**src/rtl/labs_range_search.sv**
```systemverilog
// rtl/labs_range_search.sv - LABS range search engine
//
// Sweeps binary sequences cur = start, start+stride, ... <= end. For each candidate
// it accumulates the aperiodic-autocorrelation energy E = sum_k C_k^2 (one lag per
// cycle) and keeps the minimum. In mode 1 it stops at the first E <= threshold.
//
// Ports:
//   wb_clk_i, wb_rst_ni     clock, asynchronous active-low reset
//   start_i, abort_i        launch (IDLE only) / cancel a search
//   cfg_mode_i              0 = full-range minimum, 1 = stop at first E <= cfg_thresh_i
//   cfg_start_i/end_i       inclusive candidate range
//   cfg_stride_i            increment (0 behaves as 1)
//   cfg_thresh_i            mode-1 threshold
//   busy_o, done_o          searching / one-cycle completion pulse
//   found_o                 mode-1 hit
//   best_seq_o, best_e_o    best (or first-hit) sequence and its energy
//   eval_cnt_o              candidates fully evaluated in this run
module labs_range_search #(
  parameter int SEQ_WIDTH = 16,
  parameter int E_WIDTH   = 16
) (
  input  logic                 wb_clk_i,
  input  logic                 wb_rst_ni,
  input  logic                 start_i,
  input  logic                 abort_i,
  input  logic                 cfg_mode_i,
  input  logic [SEQ_WIDTH-1:0] cfg_start_i,
  input  logic [SEQ_WIDTH-1:0] cfg_end_i,
  input  logic [SEQ_WIDTH-1:0] cfg_stride_i,
  input  logic [E_WIDTH-1:0]   cfg_thresh_i,
  output logic                 busy_o,
  output logic                 done_o,
  output logic                 found_o,
  output logic [SEQ_WIDTH-1:0] best_seq_o,
  output logic [E_WIDTH-1:0]   best_e_o,
  output logic [SEQ_WIDTH:0]   eval_cnt_o
);

  localparam int KW  = $clog2(SEQ_WIDTH) + 1;
  localparam int SQW = 2 * KW;
  // Sum width leaves one spare bit above both operands so saturation can be detected.
  localparam int SW  = ((E_WIDTH > SQW) ? E_WIDTH : SQW) + 1;
  localparam logic [E_WIDTH-1:0] E_MAX  = '1;
  localparam logic [KW-1:0]      K_LAST = KW'(SEQ_WIDTH - 1);

  typedef enum logic [1:0] {S_IDLE, S_EVAL, S_UPDATE, S_DONE} state_t;

  state_t               state_q, state_d;
  logic [SEQ_WIDTH-1:0] cur_q, cur_d;
  logic [SEQ_WIDTH-1:0] end_q, end_d;
  logic [SEQ_WIDTH-1:0] stride_q, stride_d;
  logic [E_WIDTH-1:0]   thresh_q, thresh_d;
  logic                 mode_q, mode_d;
  logic [KW-1:0]        k_q, k_d;
  logic [E_WIDTH-1:0]   acc_q, acc_d;
  logic [SEQ_WIDTH-1:0] best_seq_q, best_seq_d;
  logic [E_WIDTH-1:0]   best_e_q, best_e_d;
  logic                 found_q, found_d;
  logic [SEQ_WIDTH:0]   eval_cnt_q, eval_cnt_d;

  // Correlation term for the current lag k:
  // C_k = (N-k) - 2 * (number of disagreeing pairs s_i, s_{i+k}).
  logic [SEQ_WIDTH-1:0] mask;
  logic [SEQ_WIDTH-1:0] diff;
  int                   pop;
  int                   c_int;
  int                   c_abs;
  logic [SW-1:0]        sq;
  logic [SW-1:0]        sum;
  logic [E_WIDTH-1:0]   acc_next;

  always_comb begin
    for (int i = 0; i < SEQ_WIDTH; i++) begin
      mask[i] = (i < (SEQ_WIDTH - int'(k_q)));
    end
    diff     = (cur_q ^ (cur_q >> k_q)) & mask;
    pop      = $countones(diff);
    c_int    = (SEQ_WIDTH - int'(k_q)) - 2 * pop;
    c_abs    = (c_int < 0) ? -c_int : c_int;
    sq       = SW'(c_abs * c_abs);
    sum      = SW'(acc_q) + sq;
    acc_next = (sum > SW'(E_MAX)) ? E_MAX : sum[E_WIDTH-1:0];
  end

  // Next candidate carries one extra bit so a range ending at all-ones cannot wrap.
  logic [SEQ_WIDTH:0] nxt;
  logic               past_end;
  logic               hit;

  assign nxt      = {1'b0, cur_q} + {1'b0, stride_q};
  assign past_end = nxt > {1'b0, end_q};
  assign hit      = mode_q && (acc_q <= thresh_q);

  always_comb begin
    state_d    = state_q;
    cur_d      = cur_q;
    end_d      = end_q;
    stride_d   = stride_q;
    thresh_d   = thresh_q;
    mode_d     = mode_q;
    k_d        = k_q;
    acc_d      = acc_q;
    best_seq_d = best_seq_q;
    best_e_d   = best_e_q;
    found_d    = found_q;
    eval_cnt_d = eval_cnt_q;
    unique case (state_q)
      S_IDLE: begin
        if (start_i && !abort_i) begin
          cur_d      = cfg_start_i;
          end_d      = cfg_end_i;
          stride_d   = (cfg_stride_i == '0) ? SEQ_WIDTH'(1) : cfg_stride_i;
          thresh_d   = cfg_thresh_i;
          mode_d     = cfg_mode_i;
          k_d        = KW'(1);
          acc_d      = '0;
          best_seq_d = '0;
          best_e_d   = E_MAX;
          found_d    = 1'b0;
          eval_cnt_d = '0;
          state_d    = (cfg_end_i < cfg_start_i) ? S_DONE : S_EVAL;
        end
      end
      S_EVAL: begin
        if (abort_i) begin
          state_d = S_IDLE;
        end else begin
          acc_d = acc_next;
          if (k_q == K_LAST) begin
            k_d     = KW'(1);
            state_d = S_UPDATE;
          end else begin
            k_d = k_q + KW'(1);
          end
        end
      end
      S_UPDATE: begin
        if (abort_i) begin
          state_d = S_IDLE;
        end else begin
          eval_cnt_d = eval_cnt_q + 1'b1;
          // Strict compare: on ties the earlier candidate stays best.
          if (hit || (acc_q < best_e_q)) begin
            best_seq_d = cur_q;
            best_e_d   = acc_q;
          end
          if (hit) begin
            found_d = 1'b1;
            state_d = S_DONE;
          end else if (past_end) begin
            state_d = S_DONE;
          end else begin
            cur_d   = nxt[SEQ_WIDTH-1:0];
            acc_d   = '0;
            state_d = S_EVAL;
          end
        end
      end
      S_DONE: begin
        state_d = S_IDLE;
      end
      default: begin
        state_d = S_IDLE;
      end
    endcase
  end

  always_ff @(posedge wb_clk_i or negedge wb_rst_ni) begin
    if (!wb_rst_ni) begin
      state_q    <= S_IDLE;
      cur_q      <= '0;
      end_q      <= '0;
      stride_q   <= '0;
      thresh_q   <= '0;
      mode_q     <= 1'b0;
      k_q        <= KW'(1);
      acc_q      <= '0;
      best_seq_q <= '0;
      best_e_q   <= E_MAX;
      found_q    <= 1'b0;
      eval_cnt_q <= '0;
    end else begin
      state_q    <= state_d;
      cur_q      <= cur_d;
      end_q      <= end_d;
      stride_q   <= stride_d;
      thresh_q   <= thresh_d;
      mode_q     <= mode_d;
      k_q        <= k_d;
      acc_q      <= acc_d;
      best_seq_q <= best_seq_d;
      best_e_q   <= best_e_d;
      found_q    <= found_d;
      eval_cnt_q <= eval_cnt_d;
    end
  end

  assign busy_o     = (state_q == S_EVAL) || (state_q == S_UPDATE);
  assign done_o     = (state_q == S_DONE);
  assign found_o    = found_q;
  assign best_seq_o = best_seq_q;
  assign best_e_o   = best_e_q;
  assign eval_cnt_o = eval_cnt_q;

endmodule

```
**config.mk**
```make
export PLATFORM = asap7
export DESIGN_NAME = labs_range_search
export DESIGN_NICKNAME = d
export VERILOG_FILES = /design/src/rtl/labs_range_search.sv
export SDC_FILE = /design/constraint.sdc
export NUM_CORES = 1
export LEC_CHECK = 0
export ABC_AREA = 1
export BUFFER_PORTS_ARGS = -buffer_cell BUFx2_ASAP7_75t_R
export CAP_MARGIN = 5
export CORE_AREA = 1.2 1.2 17.7 26.1
export CORNER = WC
export CTS_CLUSTER_SIZE = 28
export DETAILED_ROUTE_END_ITERATION = 16
export DIE_AREA = 0 0 18.9 27.3
export HOLD_SLACK_MARGIN = 12.0
export SKIP_CTS_REPAIR_TIMING = 1
export SYNTH_ARGS = -nofsm -noshare
export SYNTH_HDL_FRONTEND = slang
export SYNTH_SLANG_ARGS = --single-unit
```
**constraint.sdc**
```tcl
# times in ps, capacitances in fF
create_clock -name wb_clk_i -period 3150 [get_ports wb_clk_i]
set_input_delay 630 -clock wb_clk_i [delete_from_list [all_inputs] [get_ports wb_clk_i]]
set_output_delay 630 -clock wb_clk_i [all_outputs]
set_load 1 [all_outputs]
```
==> results of run 1 <==
## logic make-up after synthesis
| logic type | after synthesis |
|---|---|
| flip-flops | 138 |
| XOR/XNOR | 55 |
| AO/OA/AOI/OAI | 423 |
| AND/OR/NAND/NOR | 476 |
| buffers and inverters | 304 |
| other | 1 |
| adder cells (fa/ha/maj) | 34 |
## worst register-to-register path: cells and delay by family (launching register included)
family,cells,stage delay [ps]
xor+xnor,2,119
fa+ha+maj,9,899
flops,1,141
buf+inv,8,449
simple gates,13,617
compound gates,10,367
## per-layer routing
| layer | vias to the layer above | GRT usage | wire length, um |
|---|---|---|---|
| M1 | 4907 | - | - |
| M2 | 7208 | 0.188 | 1370 |
| M3 | 595 | 0.231 | 2330 |
| M4 | 87 | 0.0193 | 265 |
| M5 | 0 | 0.0216 | 101 |
| M6 | 0 | 0 | 0 |
| M7 | - | 0 | 0 |
## area by class of cell
type                            instances  share of cell area
Sequential cell                       138               0.265
Inverter                              231              0.0522
Clock buffer                           17              0.0269
Tap cell                              182              0.0269
Clock inverter                         15              0.0153
Tie cell                              138              0.0306
Multi-Input combinational cell        988               0.533
Timing Repair Buffer                  134              0.0503
## cells in the mapped netlist (all sizes together) (10+ instances only)
library cell,number
FA,24
OA211,12
INV,231
NAND2,105
AND2,33
MAJ,10
OAI21,117
XOR2,44
OA21,48
XNOR2,11
AO21,145
OR3,22
AOI21,59
AND3,74
BUF,73
DFFASRHQN,138
NOR3,10
NAND3,16
NOR2,193
## flip-flops by register name (all words and copies together), names as in the netlist
register and count:
eval_cnt_o 17, acc_q 16, best_e_o 16, best_seq_o 16, cur_q 16, end_q 16, stride_q 16, thresh_q 16
k_q 5, state_q 2, found_o 1, mode_q 1
## how the worst min path moves through the flow
stage,slack (ps),end,cells past startpoint,from
after detailed placement,84,best_e_o[6]$_DFFE_PN1P_,1,best_e_o[6]$_DFFE_PN1P_
final,83,best_e_o[5]$_DFFE_PN1P_,1,best_e_o[5]$_DFFE_PN1P_
after global placement,83,best_e_o[6]$_DFFE_PN1P_,1,best_e_o[6]$_DFFE_PN1P_
after global routing,86,best_e_o[0]$_DFFE_PN1P_,1,best_e_o[0]$_DFFE_PN1P_
after floorplan,79,best_e_o[0]$_DFFE_PN1P_,1,best_e_o[0]$_DFFE_PN1P_
after CTS,83,best_e_o[6]$_DFFE_PN1P_,1,best_e_o[6]$_DFFE_PN1P_
## metrics by stage
step / utilization / area [um^2] / setup slack, ps
after detailed placement: 0.469 / 189 / 515
after CTS: 0.489 / 197 / 511
after global placement: 0.469 / 189 / 555
after floorplan: - / 179 / 868
after global routing: 0.489 / 197 / 401
final: 0.489 / 197 / 518
==> results.yml, run 1 <==
run_status:
  status: "complete, no violations"
die:
  core_area_um2: 403
  fp.dieArea_um2: 516
  rows: 91
  io_pins: 121
  die_h_um: 27.3
  die_w_um: 18.9
  initial_core_util: 0.430
worst_setup_path:
  r2r-start: "k_q[0]$_DFFE_PN1P_"
  critPathMaxStageDelay_ps: 180
  rr_worst_depth: 42
  cp_slowest_cell: "FAx1"
  cp_top_family: "adder cells"
  crit_buf_inv: 8
  cp-startpoint: "k_q[0]$_DFFE_PN1P_"
  crit_path_start_kind: "flip-flop"
  r2r_slack_ps: 518
  worstPathRequired_ps: 3223
  cp-endpoint: "acc_q[13]$_DFFE_PN0P_"
  path_depth: 42
  criticalPathCategory: "flip-flop to flip-flop"
  crit_fanout: 28
  crit_arrival_ps: 2705
  crit_top_cell: "FAx1"
  rr_endpoint: "acc_q[13]$_DFFE_PN0P_"
  end_kind: "flip-flop"
clock_tree:
  max-clock-path-buffers: 2
  cts_root_buf: "BUFx8"
  cts_tree: "built"
  path_clk_slew_ps: 20
  htree_levels: 4
  numCtsBuffers: 17
  cts.sinks: 138
  clk_latency_ps: 119
finish:
  mostFrequentLayoutCell: "INVx1"
  drive_gt1_frac: 0.214
  fin_nets: 1741
  register_area_um2: 52.3
  area_delta_synth_final_pct: 13.8
  diodes: 0
  n_fill_cell: 2233
  multiInputGateArea_um2: 105
  layout.cells.non_filler: 1843
  final_cell_mix: "222 x INVx1, 192 x NOR2x1, 143 x AO21x1"
min_path:
  hold_path_class: "flip-flop to flip-flop"
sta:
  grt_setup_unrepaired: "false"
  timing.final.crit_period_ps: 2632
  hold_viol: 0
  tns_ps: 0
  relSlewSlack: 0.107
  finalSetupViolations: 0
  whs_ps: 82.8
  fin_skew_ps: 12.6
  worst_slew_pin_slew_ps: 286
  fmax_mhz: 380
  finalCritPeriodShare: 0.835
  slew_viol_final: 0
detailed_routing:
  drt_wl_total_um: 4070
  ant_nets: 0
  route.detailed.drc: 0
  wire_per_inst_um: 2.21
  drt_iter0_drc: 251
  vias: 12800
  routed_via_density: 6.94
  firstDrtPassIters: 4
synthesis:
  synth_comb_area_leader: "compound AO/OA/AOI/OAI gates"
  synth_top_area_share: 0.302
  yosysUniqueCellTypes: 44
  synth.area.top_cells: "DFFASRHQNx1 30%, NOR2x1 9.7%, OAI21x1 7.9%"
  synth_top_cell_by_area: "DFFASRHQNx1"
  synthFlopType: "DFFASRHQNx1"
  syn_inst: 1431
  synth_xor_area_frac: 0.0508
  ys_ff_latch: 138
  synthAdderAreaFrac: 0.0358
  async_flop_share: 1.00
  synth_compound_area_frac: 0.264
  syn_area_um2: 173
  avgSynthCellArea_um2: 0.121
  ys_seq_area_frac: 0.302
  synthSimpleGateAreaFrac: 0.256
  synth_warnings: 1
place:
  post-dp-hpwl_um: 3250
  place_inst: 1811
  gp_congestion: 0.560
  port-buffer-count: 120
grt:
  grt_first_pass_wirelength_um: 6350
  grt_overflow: 0
  grt_max_degree: 70
  grt_use_total: 0.0960
  grt_pass1_vias: 12000
run:
  drv_cap: 0
Power of run 1 is left out: the tool's default activity adds up to more than one toggle a clock period on the data nets, which glitch-free logic cannot reach.
==> run 2: changes to the inputs <==
==> constraint.sdc (replaced) <==
# times in ps, capacitances in fF
create_clock -name wb_clk_i -period 2350 [get_ports wb_clk_i]
set_input_delay 470 -clock wb_clk_i [delete_from_list [all_inputs] [get_ports wb_clk_i]]
set_output_delay 470 -clock wb_clk_i [all_outputs]
set_load 1 [all_outputs]
==> run 2 against run 1 <==
  * Setup slack got worse by 420 ps
  * Non-clock buffer count rose by 14
  * Cell area rose by 0.88%
  * Sequential cell count did not move
  * Hold slack got worse by 0.30 ps
  * Via count fell by 0.16%
  * Register-to-register slack got worse by 420 ps
  * Final cell count rose by 0.76%
  * First-iteration DRC count rose by 2.0%
  * Critical endpoint is now acc_q[4]$_DFFE_PN0P_
  * Highest routed layer unchanged
  * Count of clock-buffer cells in the layout did not move
  * Die area did not move
==> results.yml, run 2 (synthesis results as in run 1) <==
detailed_routing:
  routed_via_density: 6.88
  drt_iter0_drc: 256
  route.detailed.drc: 0
  ant_nets: 0
  drt_wl_total_um: 4100
  firstDrtPassIters: 4
  wire_per_inst_um: 2.21
  vias: 12800
sta:
  grt_setup_unrepaired: "false"
  relSlewSlack: 0.181
  timing.final.crit_period_ps: 2250
  hold_viol: 0
  fin_skew_ps: 12.5
  worst_slew_pin_slew_ps: 262
  finalSetupViolations: 0
  slew_viol_final: 0
  fmax_mhz: 444
  finalCritPeriodShare: 0.957
clock_tree:
  cts_tree: "built"
  numCtsBuffers: 17
  clk_latency_ps: 119
  cts.sinks: 138
  max-clock-path-buffers: 2
  htree_levels: 4
  cts_root_buf: "BUFx8"
  path_clk_slew_ps: 20
finish:
  mostFrequentLayoutCell: "INVx1"
  final_core_util: 0.494
  diodes: 0
  area_delta_synth_final_pct: 14.8
  largest_reg_flops: 17
  fin_nets: 1755
  n_fill_cell: 2228
  register_area_um2: 52.3
  drive_gt1_frac: 0.220
  final_cell_mix: "222 x INVx1, 192 x NOR2x1, 143 x AO21x1"
  multiInputGateArea_um2: 105
die:
  die_w_um: 18.9
  io_pins: 121
  fp.dieArea_um2: 516
  die_h_um: 27.3
  initial_core_util: 0.430
  core_area_um2: 403
  rows: 91
worst_setup_path:
  criticalPathCategory: "flip-flop to flip-flop"
  crit_path_start_kind: "flip-flop"
  rr_endpoint: "acc_q[4]$_DFFE_PN0P_"
  rr_worst_depth: 43
  cp_top_family: "adder cells"
  crit_fanout: 25
  crit_buf_inv: 9
  crit_top_cell: "FAx1"
  r2r-start: "k_q[0]$_DFFE_PN1P_"
  crit_arrival_ps: 2321
  critPathMaxStageDelay_ps: 122
  worstPathRequired_ps: 2421
  r2r_slack_ps: 100
  end_kind: "flip-flop"
  cp_slowest_cell: "FAx1"
place:
  port-buffer-count: 120
  gp_congestion: 0.583
  post-dp-hpwl_um: 3260
grt:
  grt_max_degree: 78
  grt_pass1_vias: 12300
  grt_overflow: 0
  grt_first_pass_wirelength_um: 6400
  grt_use_total: 0.0966
min_path:
  hold_path_class: "flip-flop to flip-flop"
  hold_end: "best_e_o[7]$_DFFE_PN1P_"
  min_path_cells: 1
  hp-start: "best_e_o[7]$_DFFE_PN1P_"
run:
  drv_cap: 0
run_status:
  status: "complete, no violations"
-- run 2: cell count changes in the layout (fill, tap and decap cells not counted), sizes merged --
cell / delta
CKINVDC: +3
BUF: +14
INV: -3
-- run 2: worst max-delay path by stage --
stage                                  endpoint  slack (ps)  cells after the start          startpoint
after global routing      acc_q[11]$_DFFE_PN0P_           1                     43  k_q[0]$_DFFE_PN1P_
after global placement    acc_q[13]$_DFFE_PN0P_          15                     42  k_q[0]$_DFFE_PN1P_
final                      acc_q[4]$_DFFE_PN0P_         100                     43  k_q[0]$_DFFE_PN1P_
after floorplan            acc_q[7]$_DFFE_PN0P_          68                     46  k_q[0]$_DFFE_PN1P_
after detailed placement  acc_q[13]$_DFFE_PN0P_         -12                     42  k_q[0]$_DFFE_PN1P_
after CTS                 acc_q[13]$_DFFE_PN0P_         -25                     42  k_q[0]$_DFFE_PN1P_
-- run 2: cell type report --
cell class                      count  share of cell area
Timing Repair Buffer              148              0.0551
Sequential cell                   138               0.263
Clock inverter                     15              0.0187
Clock buffer                       17              0.0267
Tap cell                          182              0.0267
Multi-Input combinational cell    988               0.528
Inverter                          231              0.0517
Tie cell                          138              0.0303
-- run 2: through the flow --
stage          hold WS [ps]  instances  area (um^2)  TNS, ps  setup slack [ps]
3_3_place_gp           83.0       1814          189        0              14.9
2_1_floorplan          79.1       1568          179        0              68.4
6_report               82.5       1857          199        0               100
3_5_place_dp           83.6       1814          189     -111             -12.4
5_1_grt                85.3       1857          199        0              1.07
4_1_cts                83.4       1846          198     -277             -25.2
-- run 2: metal layers --
metal  GRT usage  part of all wire  wire length (um)
M7             0                 0                 0
M2         0.184              0.33              1370
M3         0.239              0.59              2420
M5        0.0187             0.019                76
M4        0.0195             0.057               235
M6             0                 0                 0
Power of run 2 is left out for the same reason.
==> run 3: changes to the inputs <==
--- a/config.mk
+++ b/config.mk
@@ -13,6 +13,7 @@
 export CTS_CLUSTER_SIZE = 28
 export DETAILED_ROUTE_END_ITERATION = 16
 export DIE_AREA = 0 0 18.9 27.3
+export GPL_TIMING_DRIVEN = 0
 export HOLD_SLACK_MARGIN = 12.0
 export SKIP_CTS_REPAIR_TIMING = 1
 export SYNTH_ARGS = -nofsm -noshare
==> run 3 against run 2 <==
  * Global-route usage grew 0.71 points
  * Wire length grew 7.2%
  * Highest routed layer unchanged
  * Hold slack lost 0.63 ps
  * First-iteration DRC count grew 14%
  * Largest cell class unchanged
  * Core utilization grew 1.4 points
  * Critical path depth grew 4
==> results.yml, run 3 (synthesis results as in run 1) <==
run_status:
  status: "complete, no violations"
finish:
  n_fill_cell: 2286
  final_core_util: 0.508
  mostFrequentLayoutCell: "INVx1"
  fin_nets: 1823
  final_cell_mix: "223 x INVx1, 198 x BUFx2, 192 x NOR2x1"
  largest_reg_flops: 17
  drive_gt1_frac: 0.249
  area_delta_synth_final_pct: 18.0
  layout.cells.non_filler: 1925
  diodes: 0
die:
  core_area_um2: 403
  fp.dieArea_um2: 516
  rows: 91
  io_pins: 121
  initial_core_util: 0.430
  die_w_um: 18.9
  die_h_um: 27.3
worst_setup_path:
  cp_slowest_cell: "FAx1"
  rr_endpoint: "acc_q[10]$_DFFE_PN0P_"
  crit_fanout: 10
  crit_arrival_ps: 2323
  cp_top_family: "adder cells"
  r2r_slack_ps: 105
  crit_buf_inv: 12
  r2r-start: "k_q[0]$_DFFE_PN1P_"
  worstPathRequired_ps: 2428
  crit_top_cell: "FAx1"
  end_kind: "flip-flop"
  critPathMaxStageDelay_ps: 120
  criticalPathCategory: "flip-flop to flip-flop"
  crit_path_start_kind: "flip-flop"
  rr_worst_depth: 47
min_path:
  hold_end: "best_e_o[1]$_DFFE_PN1P_"
  hold_path_class: "flip-flop to flip-flop"
  hp-start: "best_e_o[1]$_DFFE_PN1P_"
  min_path_cells: 1
detailed_routing:
  wire_per_inst_um: 2.28
  route.detailed.drc: 0
  routed_via_density: 6.88
  vias: 13200
  drt_iter0_drc: 291
  ant_nets: 0
  drt_wl_total_um: 4390
  firstDrtPassIters: 4
place:
  port-buffer-count: 120
  gp_congestion: 0.573
  place_inst: 1872
  post-dp-hpwl_um: 3620
  pre_cts_slack_ps: -143
clock_tree:
  clk_latency_ps: 119
  cts_root_buf: "BUFx8"
  cts.sinks: 138
  numCtsBuffers: 17
  cts_tree: "built"
  max-clock-path-buffers: 2
  htree_levels: 4
  path_clk_slew_ps: 20
sta:
  fin_skew_ps: 11.6
  tns_ps: 0
  finalCritPeriodShare: 0.955
  fmax_mhz: 445
  timing.final.crit_period_ps: 2245
  slew_viol_final: 0
  worst_slack_ps: 105
  finalSetupViolations: 0
  relSlewSlack: 0.477
  hold_viol: 0
  worst_slew_pin_slew_ps: 167
grt:
  grt_max_degree: 49
  grt_pass1_vias: 12600
  grt_first_pass_wirelength_um: 6740
  grt_use_total: 0.104
  grt_overflow: 0
run:
  drv_cap: 0
==> run 3: cell types whose count changed in the layout (fill, tap and decap cells not counted), moves of 2 or more <==
cell,change
INVx6,-2
AO21x1,+2
INVx3,+2
BUFx24,+2
BUFx2,+56
CKINVDCx8,-3
BUFx3,+4
BUFx6f,+5
INVx8,+2
AO21x2,-2
==> run 3: cell type report <==
| type | count | area (um^2) | share of cell area |
|---|---|---|---|
| plain buffers | 72 | 5.76 | 0.0281 |
| clock buffers | 17 | 5.31 | 0.0259 |
| clock inverters | 15 | 3.06 | 0.0150 |
| inverters | 231 | 10.3 | 0.0502 |
| multi-input cells | 988 | 105 | 0.514 |
| flip-flops and latches | 138 | 52.3 | 0.256 |
| well taps | 182 | 5.31 | 0.0259 |
| tie cells | 138 | 6.04 | 0.0295 |
| repair buffers | 144 | 11.5 | 0.0562 |
==> run 3: stage by stage <==
stage,hold WS (ps),instance area [um^2]
final,81.9,205
after floorplan,79.1,179
after global placement,82.3,194
after global routing,83.6,205
after detailed placement,82.6,194
after CTS,82.5,203
==> run 3: metal layers <==
metal  global-route usage  part of all wire  vias to the layer above  wire, um
M1                      -                 -                     5070         -
M2                  0.195              0.33                     7481      1440
M3                  0.259              0.59                      599      2590
M4                 0.0209             0.062                       86       274
M5                 0.0194             0.019                        0        85
M6                      0                 0                        0         0
M7                      0                 0                        -         0
==> run 3: worst max path at each step <==
stage / to / cells after the start / from
6_report: acc_q[10]$_DFFE_PN0P_ / 47 / k_q[0]$_DFFE_PN1P_
3_5_place_dp: acc_q[5]$_DFFE_PN0P_ / 45 / k_q[1]$_DFFE_PN0P_
4_1_cts: acc_q[5]$_DFFE_PN0P_ / 45 / k_q[1]$_DFFE_PN0P_
2_1_floorplan: acc_q[7]$_DFFE_PN0P_ / 46 / k_q[0]$_DFFE_PN1P_
3_3_place_gp: acc_q[3]$_DFFE_PN0P_ / 45 / k_q[1]$_DFFE_PN0P_
5_1_grt: acc_q[10]$_DFFE_PN0P_ / 47 / k_q[0]$_DFFE_PN1P_
Power of run 3 is left out for the same reason.
